===== config.mk =====
export PLATFORM = ihp-sg13g2
export DESIGN_NAME = logic_gate_unit
export DESIGN_NICKNAME = d
export VERILOG_FILES = /design/src/rtl/logic_gate_unit.sv
export SDC_FILE = /design/constraint.sdc
export NUM_CORES = 1
export LEC_CHECK = 0
export CORE_ASPECT_RATIO = 1.5
export CORE_MARGIN = 25
export CORE_UTILIZATION = 55
export DETAILED_ROUTE_END_ITERATION = 16
export DONT_BUFFER_PORTS = 1
export PLACE_DENSITY_LB_ADDON = 0.05
export SYNTH_ARGS = -nofsm -noshare
export SYNTH_HDL_FRONTEND = slang
export SYNTH_SLANG_ARGS = --single-unit

===== constraint.sdc =====
create_clock -name clk -period 3.2 [get_ports clk]
set_clock_uncertainty 0.05 [all_clocks]
set_input_delay 0.32 -clock clk [delete_from_list [all_inputs] [get_ports clk]]
set_output_delay 0.32 -clock clk [all_outputs]
set_load 0.02 [all_outputs]

===== src/rtl/logic_gate_unit.sv =====
// W-bit registered bitwise logic unit with valid/ready and packet accumulate.
// Define LOGIC_GATE_UNIT_POPCOUNT_EN to add the registered y_ones output.
module logic_gate_unit #(
  parameter int W = 8
) (
  input  logic         clk,
  input  logic         rst,
  input  logic         in_valid,
  output logic         in_ready,
  input  logic [W-1:0] a,
  input  logic [W-1:0] b,
  input  logic [2:0]   op,
  input  logic         acc_en,
  input  logic         in_last,
  output logic         out_valid,
  input  logic         out_ready,
  output logic [W-1:0] y,
  output logic         y_zero,
  output logic         y_any
`ifdef LOGIC_GATE_UNIT_POPCOUNT_EN
  ,
  output logic [$clog2(W+1)-1:0] y_ones
`endif
);

  localparam logic [0:0] S_IDLE = 1'b0;
  localparam logic [0:0] S_ACC  = 1'b1;

  function automatic logic [W-1:0] f_gate(
    input logic [2:0]   o,
    input logic [W-1:0] x,
    input logic [W-1:0] z
  );
    case (o)
      3'd0:    f_gate = x & z;
      3'd1:    f_gate = x | z;
      3'd2:    f_gate = x ^ z;
      3'd3:    f_gate = ~(x & z);
      3'd4:    f_gate = ~(x | z);
      3'd5:    f_gate = ~(x ^ z);
      3'd6:    f_gate = ~x;
      default: f_gate = x;
    endcase
  endfunction

  // Inverting ops fold with their base operator; NOT/PASS keep the last a.
  function automatic logic [W-1:0] f_base(
    input logic [2:0]   o,
    input logic [W-1:0] acc,
    input logic [W-1:0] x
  );
    case (o)
      3'd0, 3'd3: f_base = acc & x;
      3'd1, 3'd4: f_base = acc | x;
      3'd2, 3'd5: f_base = acc ^ x;
      default:    f_base = x;
    endcase
  endfunction

  logic [0:0]   r_state;
  logic [W-1:0] r_acc;
  logic [2:0]   r_op;
  logic         r_valid;
  logic [W-1:0] r_y;
  logic         r_zero;
  logic         r_any;

  logic         w_fire;
  logic         w_idle;
  logic         w_single;
  logic         w_emit;
  logic         w_inv;
  logic [2:0]   w_op_eff;
  logic [W-1:0] w_acc_nxt;
  logic [W-1:0] w_res;

  assign in_ready  = !r_valid || out_ready;
  assign w_fire    = in_valid && in_ready;
  assign w_idle    = (r_state == S_IDLE);
  assign w_single  = w_idle && !acc_en;
  assign w_emit    = w_fire && (w_single || in_last);
  assign w_op_eff  = w_idle ? op : r_op;
  assign w_acc_nxt = w_idle ? a : f_base(r_op, r_acc, a);
  assign w_inv     = (w_op_eff >= 3'd3) && (w_op_eff <= 3'd6);

  always_comb begin
    w_res = w_inv ? ~w_acc_nxt : w_acc_nxt;
    if (w_single) w_res = f_gate(op, a, b);
  end

  always_ff @(posedge clk or posedge rst) begin
    if (rst) begin
      r_state <= S_IDLE;
      r_acc   <= '0;
      r_op    <= '0;
      r_valid <= 1'b0;
      r_y     <= '0;
      r_zero  <= 1'b1;
      r_any   <= 1'b0;
    end else begin
      if (w_fire && !w_single) begin
        r_acc   <= w_acc_nxt;
        r_state <= in_last ? S_IDLE : S_ACC;
        if (w_idle) r_op <= op;
      end
      if (w_emit) begin
        r_valid <= 1'b1;
        r_y     <= w_res;
        r_zero  <= ~|w_res;
        r_any   <= |w_res;
      end else if (out_ready) begin
        r_valid <= 1'b0;
      end
    end
  end

  assign out_valid = r_valid;
  assign y         = r_y;
  assign y_zero    = r_zero;
  assign y_any     = r_any;

`ifdef LOGIC_GATE_UNIT_POPCOUNT_EN
  localparam int CW = $clog2(W+1);

  function automatic logic [CW-1:0] f_pop(input logic [W-1:0] x);
    int n;
    n = 0;
    for (int i = 0; i < W; i++) n = n + int'(x[i]);
    f_pop = CW'(n);
  endfunction

  logic [CW-1:0] r_ones;

  always_ff @(posedge clk or posedge rst) begin
    if (rst)         r_ones <= '0;
    else if (w_emit) r_ones <= f_pop(w_res);
  end

  assign y_ones = r_ones;
`endif

endmodule

==> flow_summary.ini, run 1 <==
[run_status]
status = complete, no violations

[worst_setup_path]
critPathKind = reg2reg
end_kind = register
crit_top_cell = buf_1
critPathBufInv = 3
startpoint_type = register
cp_slowest_stage_delay_ns = 0.24
worstPathCellList = buf_1 > buf_1 > buf_1 > nand2b_1 > o21ai_1 > a221oi_1 > o21ai_1 > xnor2_1 > a221oi_1 > or4_1 > and2_1
critical_path_peak_fanout = 8
crit_slowest_cell = or4_1
crit_arrival_ns = 1.92
crit_required_ns = 3.23
path_delay_family = compound AO/OA/AOI/OAI gates

[yosys]
ys_types = 34
synth_warnings = 1
syn_avg_cell_area_um2 = 13.0
syn_area_mm2 = 0.00562
synth_seq_cells = 23
yosysSeqAreaShare = 0.201
synth_cells = 433
synth_nets = 458

[clock_network]
clock_latency_ns = 0.20
clk_pin_slew_ns = 0.05
cts.sinks = 23
cts-root-buf = buf_4
cts_resized = 0
numCtsBuffers = 5
tritoncts = done
clk_path_buf_depth = 2
postCtsHoldBufs = 0
cts_max_level = 2
post-cts-setup-buffers = 0

[finish]
utilization = 0.519
final_layout_size_suffix_gt1_frac = 0.0456
nFillCells = 591
final_cell_mix = 58 x o21ai_1, 42 x a21oi_1, 32 x nor2_1
area_delta_synth_final_pct = -8.69
fin_nets = 443
final_common_cell = o21ai_1
diodes = 0

[min_path]
min_path_type = in2reg

[drt]
drt-total-wl_mm = 12.1
viasPerCell = 7.28
drc = 0
wire_per_inst_um = 29.1
ant_nets = 0
num_vias = 3036
first_iter_violations = 174
firstDrtPassIters = 5

[flow_run]
cap_violations = 0

[grt]
grt_pass1_wl_mm = 18.9
grt_use_total = 0.0718
grt_pass1_vias = 2802
antenna_found_initial = 0
overflow = 0
grt_max_degree = 38

[floorplan]
std_cell_rows = 32
ioPinCount = 37
tap_cells = 0
fp.dieArea_mm2 = 0.0230
die_y_um = 174
die_x_um = 133
core_area_mm2 = 0.00987
start_util = 0.569

[placed_design]
port_buffers = 0
gp_congestion = 0.475
pre_cts_slack_ns = 1.36
dp_hpwl_mm = 9.78

[timing]
setup_viol = 0
fin_crit_ns = 1.89
fanout_violations = 0
worstMarginPinSlew_ns = 0.513
report.final.slew_viol_count = 0
setup_tns_ns = 0
finalHoldViolations = 0
rsz0062_at_grt = no
max_freq_mhz = 529
layout_setup_ws_ns = 1.31
max_slew_margin = 0.795
fin_crit_sh = 0.590

[pwr]
power_per_cell_area_mw_per_mm2 = 300
power.leakage_nw = 316
finalPower_mw = 1.54
peakVddDrop_mv = 1.54
cells in the mapped netlist:
cell | instances | share of area
o21ai_1 | 58 | 0.094
a21oi_1 | 42 | 0.068
nor2_1 | 32 | 0.041
mux2_1 | 25 | 0.081
dfrbpq_1 | 23 | 0.20
a22oi_1 | 21 | 0.041
nand2_1 | 19 | 0.025
and2_1 | 18 | 0.029
buf_2 | 14 | 0.023
nand2b_1 | 14 | 0.023
nor2b_1 | 13 | 0.021
a221oi_1 | 12 | 0.031
buf_1 | 12 | 0.016
buf_4 | 12 | 0.031
nand3b_1 | 12 | 0.027
buf_8 | 11 | 0.046
nor3_1 | 11 | 0.018
xor2_1 | 11 | 0.028
nand3_1 | 10 | 0.016
or2_1 | 9 | 0.015
xnor2_1 | 9 | 0.023
a21o_1 | 8 | 0.018
inv_1 | 6 | 0.0058
inv_2 | 6 | 0.0078
nor2_2 | 5 | 0.0097
nor4_1 | 4 | 0.0078
buf_16 | 3 | 0.024
or3_1 | 3 | 0.0068
and3_1 | 2 | 0.0045
nand2_2 | 2 | 0.0039
nand4_1 | 2 | 0.0039
or4_1 | 2 | 0.0052
and4_1 | 1 | 0.0026
nor4_2 | 1 | 0.0039
routing by layer:
metal   global-route usage  wire length [um]  vias to the layer above  share of wire
Metal5                   0                 0                        -              0
Metal4                   0               594                        0          0.049
Metal3              0.0970              4730                      113           0.39
Metal2               0.202              6800                     1413           0.56
Metal1                   -                 -                     1510              -
area by class of cell:
type	instances	area (um^2)	share of cell area
Inverter	12	76.2	0.0149
Timing Repair Buffer	30	218	0.0425
Clock inverter	1	5.44	0.00106
Multi-Input combinational cell	346	3630	0.708
Clock buffer	5	72.6	0.0142
Sequential cell	23	1130	0.220
flip-flops by register name, indices dropped and copies added, names as in the netlist:
signal and cells:
r_op 3, y_zero 1, out_valid 1, r_acc 8
r_state 1, y_any 1, y 8
path summary, 6_finish.rpt:
kind	depth (start not counted)	to	start	slack [ns]
max	11	y_any	r_op[1]	1.31
max in group asynchronous	3	out_valid	rst	2.27
min reg2reg	2	r_acc[5]	r_acc[5]	0.25
min in group asynchronous	1	r_acc[6]	rst	0.31
max reg2reg	11	y_any	r_op[1]	1.31
min	1	r_op[1]	op[1]	0.20
through the flow:
step,cells,area [um^2],hold WS (ns)
after floorplan,433,5620,0.272
after global placement,411,5050,0.227
after detailed placement,411,5050,0.235
after CTS,417,5130,0.203
after global routing,417,5130,0.200
final,417,5130,0.198
power breakdown:
part,switching [mW],internal [mW]
clock,0.0680,0.0587
sequential,0.111,0.533
combinational,0.421,0.344
total,0.600,0.936
logic make-up after synthesis:
logic type             count (synthesis)  synth area share
XOR/XNOR                              20            0.0517
buffers and inverters                 64             0.153
multiplexers                          25            0.0808
flip-flops                            23             0.201
AND/OR/NAND/NOR                      160             0.262
AO/OA/AOI/OAI                        141             0.251
No activity file was read; power rests on OpenSTA's default activity.
==> run 2, diff against run 1 <==
Clock period 3.2 ns to 1.9 ns, I/O delays scaled along.
==> flow_summary.ini, run 2 (synthesis gave the netlist of run 1 again) <==
[placed_design]
pre_cts_slack_ns = 0.228
dp.cells = 419
port_buffers = 0
dp_hpwl_mm = 10.1
gp_congestion = 0.504

[worst_setup_path]
critPathKind = reg2reg
regToRegStartpoint = r_op[1]
rrSetupSlack_ns = 0.16
worstPathCellList = buf_1 > buf_1 > nor2_2 > a221oi_1 > o21ai_1 > xor2_1 > a21o_1 > or4_1 > and2_1
crit_slowest_cell = dfrbpq_1
crit_required_ns = 1.93
r2r-end = y_zero
end_kind = register
crit_top_cell = buf_1
reg2regPathDepth = 9
critical_path_peak_fanout = 8
cp_slowest_stage_delay_ns = 0.27
startpoint_type = register
crit_arrival_ns = 1.77

[clock_network]
tritoncts = done
numCtsBuffers = 5
cts-root-buf = buf_4
post-cts-setup-buffers = 0
clk_path_buf_depth = 2
cts_resized = 0
cts_max_level = 2
clk_pin_slew_ns = 0.05
cts.sinks = 23
postCtsHoldBufs = 0
clock_latency_ns = 0.19

[finish]
final_common_cell = o21ai_1
fin_cells = 425
diodes = 0
nFillCells = 624
fin_nets = 451
final_cell_mix = 58 x o21ai_1, 42 x a21oi_1, 32 x nor2_1, 32 x buf_1, 25 x mux2_1
final_layout_size_suffix_gt1_frac = 0.0588
area_delta_synth_final_pct = -7.46

[drt]
num_vias = 3051
ant_nets = 0
drt-total-wl_mm = 12.3
wire_per_inst_um = 29.0
viasPerCell = 7.18
firstDrtPassIters = 4
drc = 0
first_iter_violations = 258

[timing]
finalHoldViolations = 0
holdWs_ns = 0.0702
fin_crit_sh = 0.914
rsz0062_at_grt = no
max_slew_margin = 0.852
setup_viol = 0
setup_tns_ns = 0
max_freq_mhz = 576
layout_setup_ws_ns = 0.163
fanout_violations = 0
worstMarginPinSlew_ns = 0.370
report.final.slew_viol_count = 0
fin_crit_ns = 1.74

[grt]
antenna_found_initial = 0
grt_pass1_wl_mm = 19.5
grt_use_total = 0.0739
grt_max_degree = 38
grt_pass1_vias = 2890
overflow = 0

[floorplan]
core_area_mm2 = 0.00987
tap_cells = 0
die_y_um = 174
die_x_um = 133
start_util = 0.569
std_cell_rows = 32
ioPinCount = 37
fp.dieArea_mm2 = 0.0230

[pwr]
peakVddDrop_mv = 2.96
finalPower_mw = 2.63
power_per_cell_area_mw_per_mm2 = 506
power.leakage_nw = 306

[min_path]
hold_end = r_op[1]
holdPathStages = 1
min_path_type = in2reg
worstHoldStart = op[1]

[run_status]
status = complete, no violations

[flow_run]
cap_violations = 0
[run 2: changes by cell type in the layout (fill, tap and decap cells not counted), sizes merged]
| cell | before | now |
|---|---|---|
| buf | 35 | 43 |
[run 2: report_power, final]
part	total (mW)	switching, mW	internal (mW)
registers	1.10	0.203	0.898
logic	1.32	0.718	0.601
clock network	0.207	0.108	0.0987
total	2.63	1.03	1.60
[run 2: worst max path at each step]
stage	from	to	slack (ns)	cells after the start
6_report	r_op[1]	y_zero	0.16	9
5_1_grt	r_op[1]	y_zero	0.08	9
4_1_cts	r_op[1]	y_zero	0.20	9
3_5_place_dp	r_op[1]	y_any	0.23	9
3_3_place_gp	r_op[0]	y_any	0.26	10
2_1_floorplan	r_op[2]	y_zero	0.48	10
[run 2: metrics by stage]
step	cell area [um^2]	util
after CTS	5200	0.526
after global routing	5200	0.526
after global placement	5120	0.519
after detailed placement	5120	0.519
after floorplan	5620	-
final	5200	0.526
[run 2: area by class of cell]
cell class / instances / area [um^2] / share of cell area
clock buffers: 5 / 72.6 / 0.0140
clock inverters: 1 / 5.44 / 0.00105
inverters: 12 / 76.2 / 0.0147
multi-input cells: 346 / 3630 / 0.698
flip-flops and latches: 23 / 1130 / 0.217
repair buffers: 38 / 287 / 0.0552
[run 2: critical path, delay by kind of cell, from the launching register on]
| kind | cells | cell delay, ns |
|---|---|---|
| buf+inv | 2 | 0.36 |
| flops | 1 | 0.27 |
| simple gates | 3 | 0.35 |
| xor+xnor | 1 | 0.14 |
| compound gates | 3 | 0.45 |
[run 2: per-layer routing]
metal / up-vias / GRT usage / routed length, um
Metal5: - / 0 / 19
Metal4: 3 / 0.00256 / 785
Metal3: 104 / 0.100 / 4870
Metal2: 1414 / 0.205 / 6670
Metal1: 1530 / - / -
==> run 3, diff against run 2 <==
Settings changed: SKIP_CTS_REPAIR_TIMING set to 1.
Clock period 1.9 ns to 1.4 ns, I/O delays scaled along.
==> flow_summary.ini, run 3 (synthesis gave the netlist of run 1 again) <==
[min_path]
min_path_type = in2reg
worstHoldStart = op[0]

[finish]
final_cell_mix = 74 x buf_1, 58 x o21ai_1, 38 x a21oi_1
multi_input_area_mm2 = 0.00367
final_layout_size_suffix_gt1_frac = 0.124
nFillCells = 584
area_delta_synth_final_pct = 5.04
diodes = 0
regArea_mm2 = 0.00113
final_cell_area_mm2 = 0.00590
fin_cells = 490
fin_nets = 514
final_common_cell = buf_1

[placed_design]
dp_hpwl_mm = 10.2
placed_area_mm2 = 0.00559
dp.cells = 471
port_buffers = 0
pre_cts_slack_ns = -0.121
gp_congestion = 0.487

[grt]
antenna_found_initial = 0
grt_use_metal2 = 0.201
grt_max_degree = 38
overflow = 0
globalRoutemetal4Util = 0.00177
top_usage_layer = Metal2
grt_use_total = 0.0726
grt_use_metal3 = 0.0987
grt_pass1_vias = 2943
grt_pass1_wl_mm = 19.3

[clock_network]
cts_max_level = 2
tritoncts = done
numCtsBuffers = 5
clk_path_buf_depth = 2
cts-root-buf = buf_4
clock_latency_ns = 0.19
cts.sinks = 23
clk_pin_slew_ns = 0.05

[flow_run]
cap_violations = 0

[pwr]
peakVddDrop_mv = 4.87
netSwitchingPower_mw = 1.49
clkPwrFrac = 0.075
p_seq_frac = 0.364
p_comb_frac = 0.561
power.leakage_nw = 275
internal_power_mw = 2.53
power_per_cell_area_mw_per_mm2 = 682
power.share.switching = 0.371

[worst_setup_path]
worstPathCellList = buf_8 > or3_1 > o21ai_1 > a22oi_1 > a221oi_1 > mux2_1 > nand4_1 > or4_1 > and2_1
crit_slowest_cell = dfrbpq_2
crit_arrival_ns = 1.52
critical_path_peak_fanout = 7
startpoint_type = register
crit_start = r_op[2]
end_kind = register
critPathKind = reg2reg
cp_slowest_stage_delay_ns = 0.22
regToRegStartpoint = r_op[2]
crit_required_ns = 1.43

[drt]
metal3_length_mm = 4.92
wire_per_inst_um = 25.6
wl_metal2_mm = 6.62
viasPerCell = 6.69
ant_nets = 0
firstDrtPassIters = 4
drc = 0
drt-total-wl_mm = 12.6
first_iter_violations = 261
wl_metal4_mm = 1.02
num_vias = 3279

[timing]
worstMarginPinSlew_ns = 0.327
setup_tns_ns = -0.251
layout_setup_ws_ns = -0.0915
holdWs_ns = 0.0253
fin_crit_ns = 1.49
fanout_violations = 0
report.final.slew_viol_count = 0
setup_viol = 4
max_slew_margin = 0.870
fin_crit_sh = 1.07
max_freq_mhz = 670
finalHoldViolations = 0
rsz0062_at_grt = yes

[floorplan]
die_y_um = 174
std_cell_rows = 32
ioPinCount = 37
start_util = 0.569
core_area_mm2 = 0.00987
tap_cells = 0
fp.dieArea_mm2 = 0.0230
die_x_um = 133

[run_status]
status = finished, violations left
violations = negative setup slack
==> run 3: cell count changes in the layout (fill, tap and decap cells not counted), moves of 3 or more <==
cell	change
buf_1	+42
buf_2	+11
buf_8	+8
a21oi_1	-4
a21oi_2	+4
buf_4	+4
dfrbpq_1	-3
dfrbpq_2	+3
==> run 3: path summary, 6_finish.rpt <==
| kind | end | slack, ns | cells after the start |
|---|---|---|---|
| min in group asynchronous | r_acc[4] | 0.19 | 1 |
| setup reg to reg | y_zero | -0.09 | 9 |
| hold reg to reg | y[0] | 0.30 | 2 |
| hold / removal | r_op[0] | 0.03 | 1 |
| max in group asynchronous | r_acc[6] | 0.80 | 2 |
| setup / recovery | y_zero | -0.09 | 9 |
==> run 3: stage by stage <==
step           power (mW)   util
2_1_floorplan        3.19      -
3_3_place_gp         3.50  0.566
3_5_place_dp         3.52  0.566
4_1_cts              3.83  0.576
5_1_grt              4.32  0.598
6_report             4.02  0.598
==> run 3: layout make-up <==
cell class | count | area share
flip-flops and latches | 23 | 0.192
repair buffers | 101 | 0.157
clock inverters | 1 | 0.000923
clock buffers | 7 | 0.0148
multi-input cells | 346 | 0.622
inverters | 12 | 0.0135
==> run 3: layer usage <==
layer   up-vias  share of wire
Metal1     1658              -
Metal2     1470           0.53
Metal3      151           0.39
Metal4        0          0.081
Metal5        -              0
==> run 3: power by group through the flow <==
| stage | Combinational [mW] | Clock, mW | Sequential, mW |
|---|---|---|---|
| 2_1_floorplan | 1.84 | 0 | 1.35 |
| 3_3_place_gp | 2.03 | 0 | 1.47 |
| 3_5_place_dp | 2.04 | 0 | 1.48 |
| 4_1_cts | 2.05 | 0.309 | 1.47 |
| 5_1_grt | 2.48 | 0.347 | 1.50 |
| 6_report | 2.26 | 0.300 | 1.47 |
==> run 3: worst max-delay path: cells and delay by family, from the launching register on <==
| kind | cells | cell delay, ns |
|---|---|---|
| and+or+nand+nor | 4 | 0.54 |
| AOI/OAI and AO/OA | 3 | 0.32 |
| DFF | 1 | 0.22 |
| muxes | 1 | 0.15 |
| buffers and inverters | 1 | 0.09 |
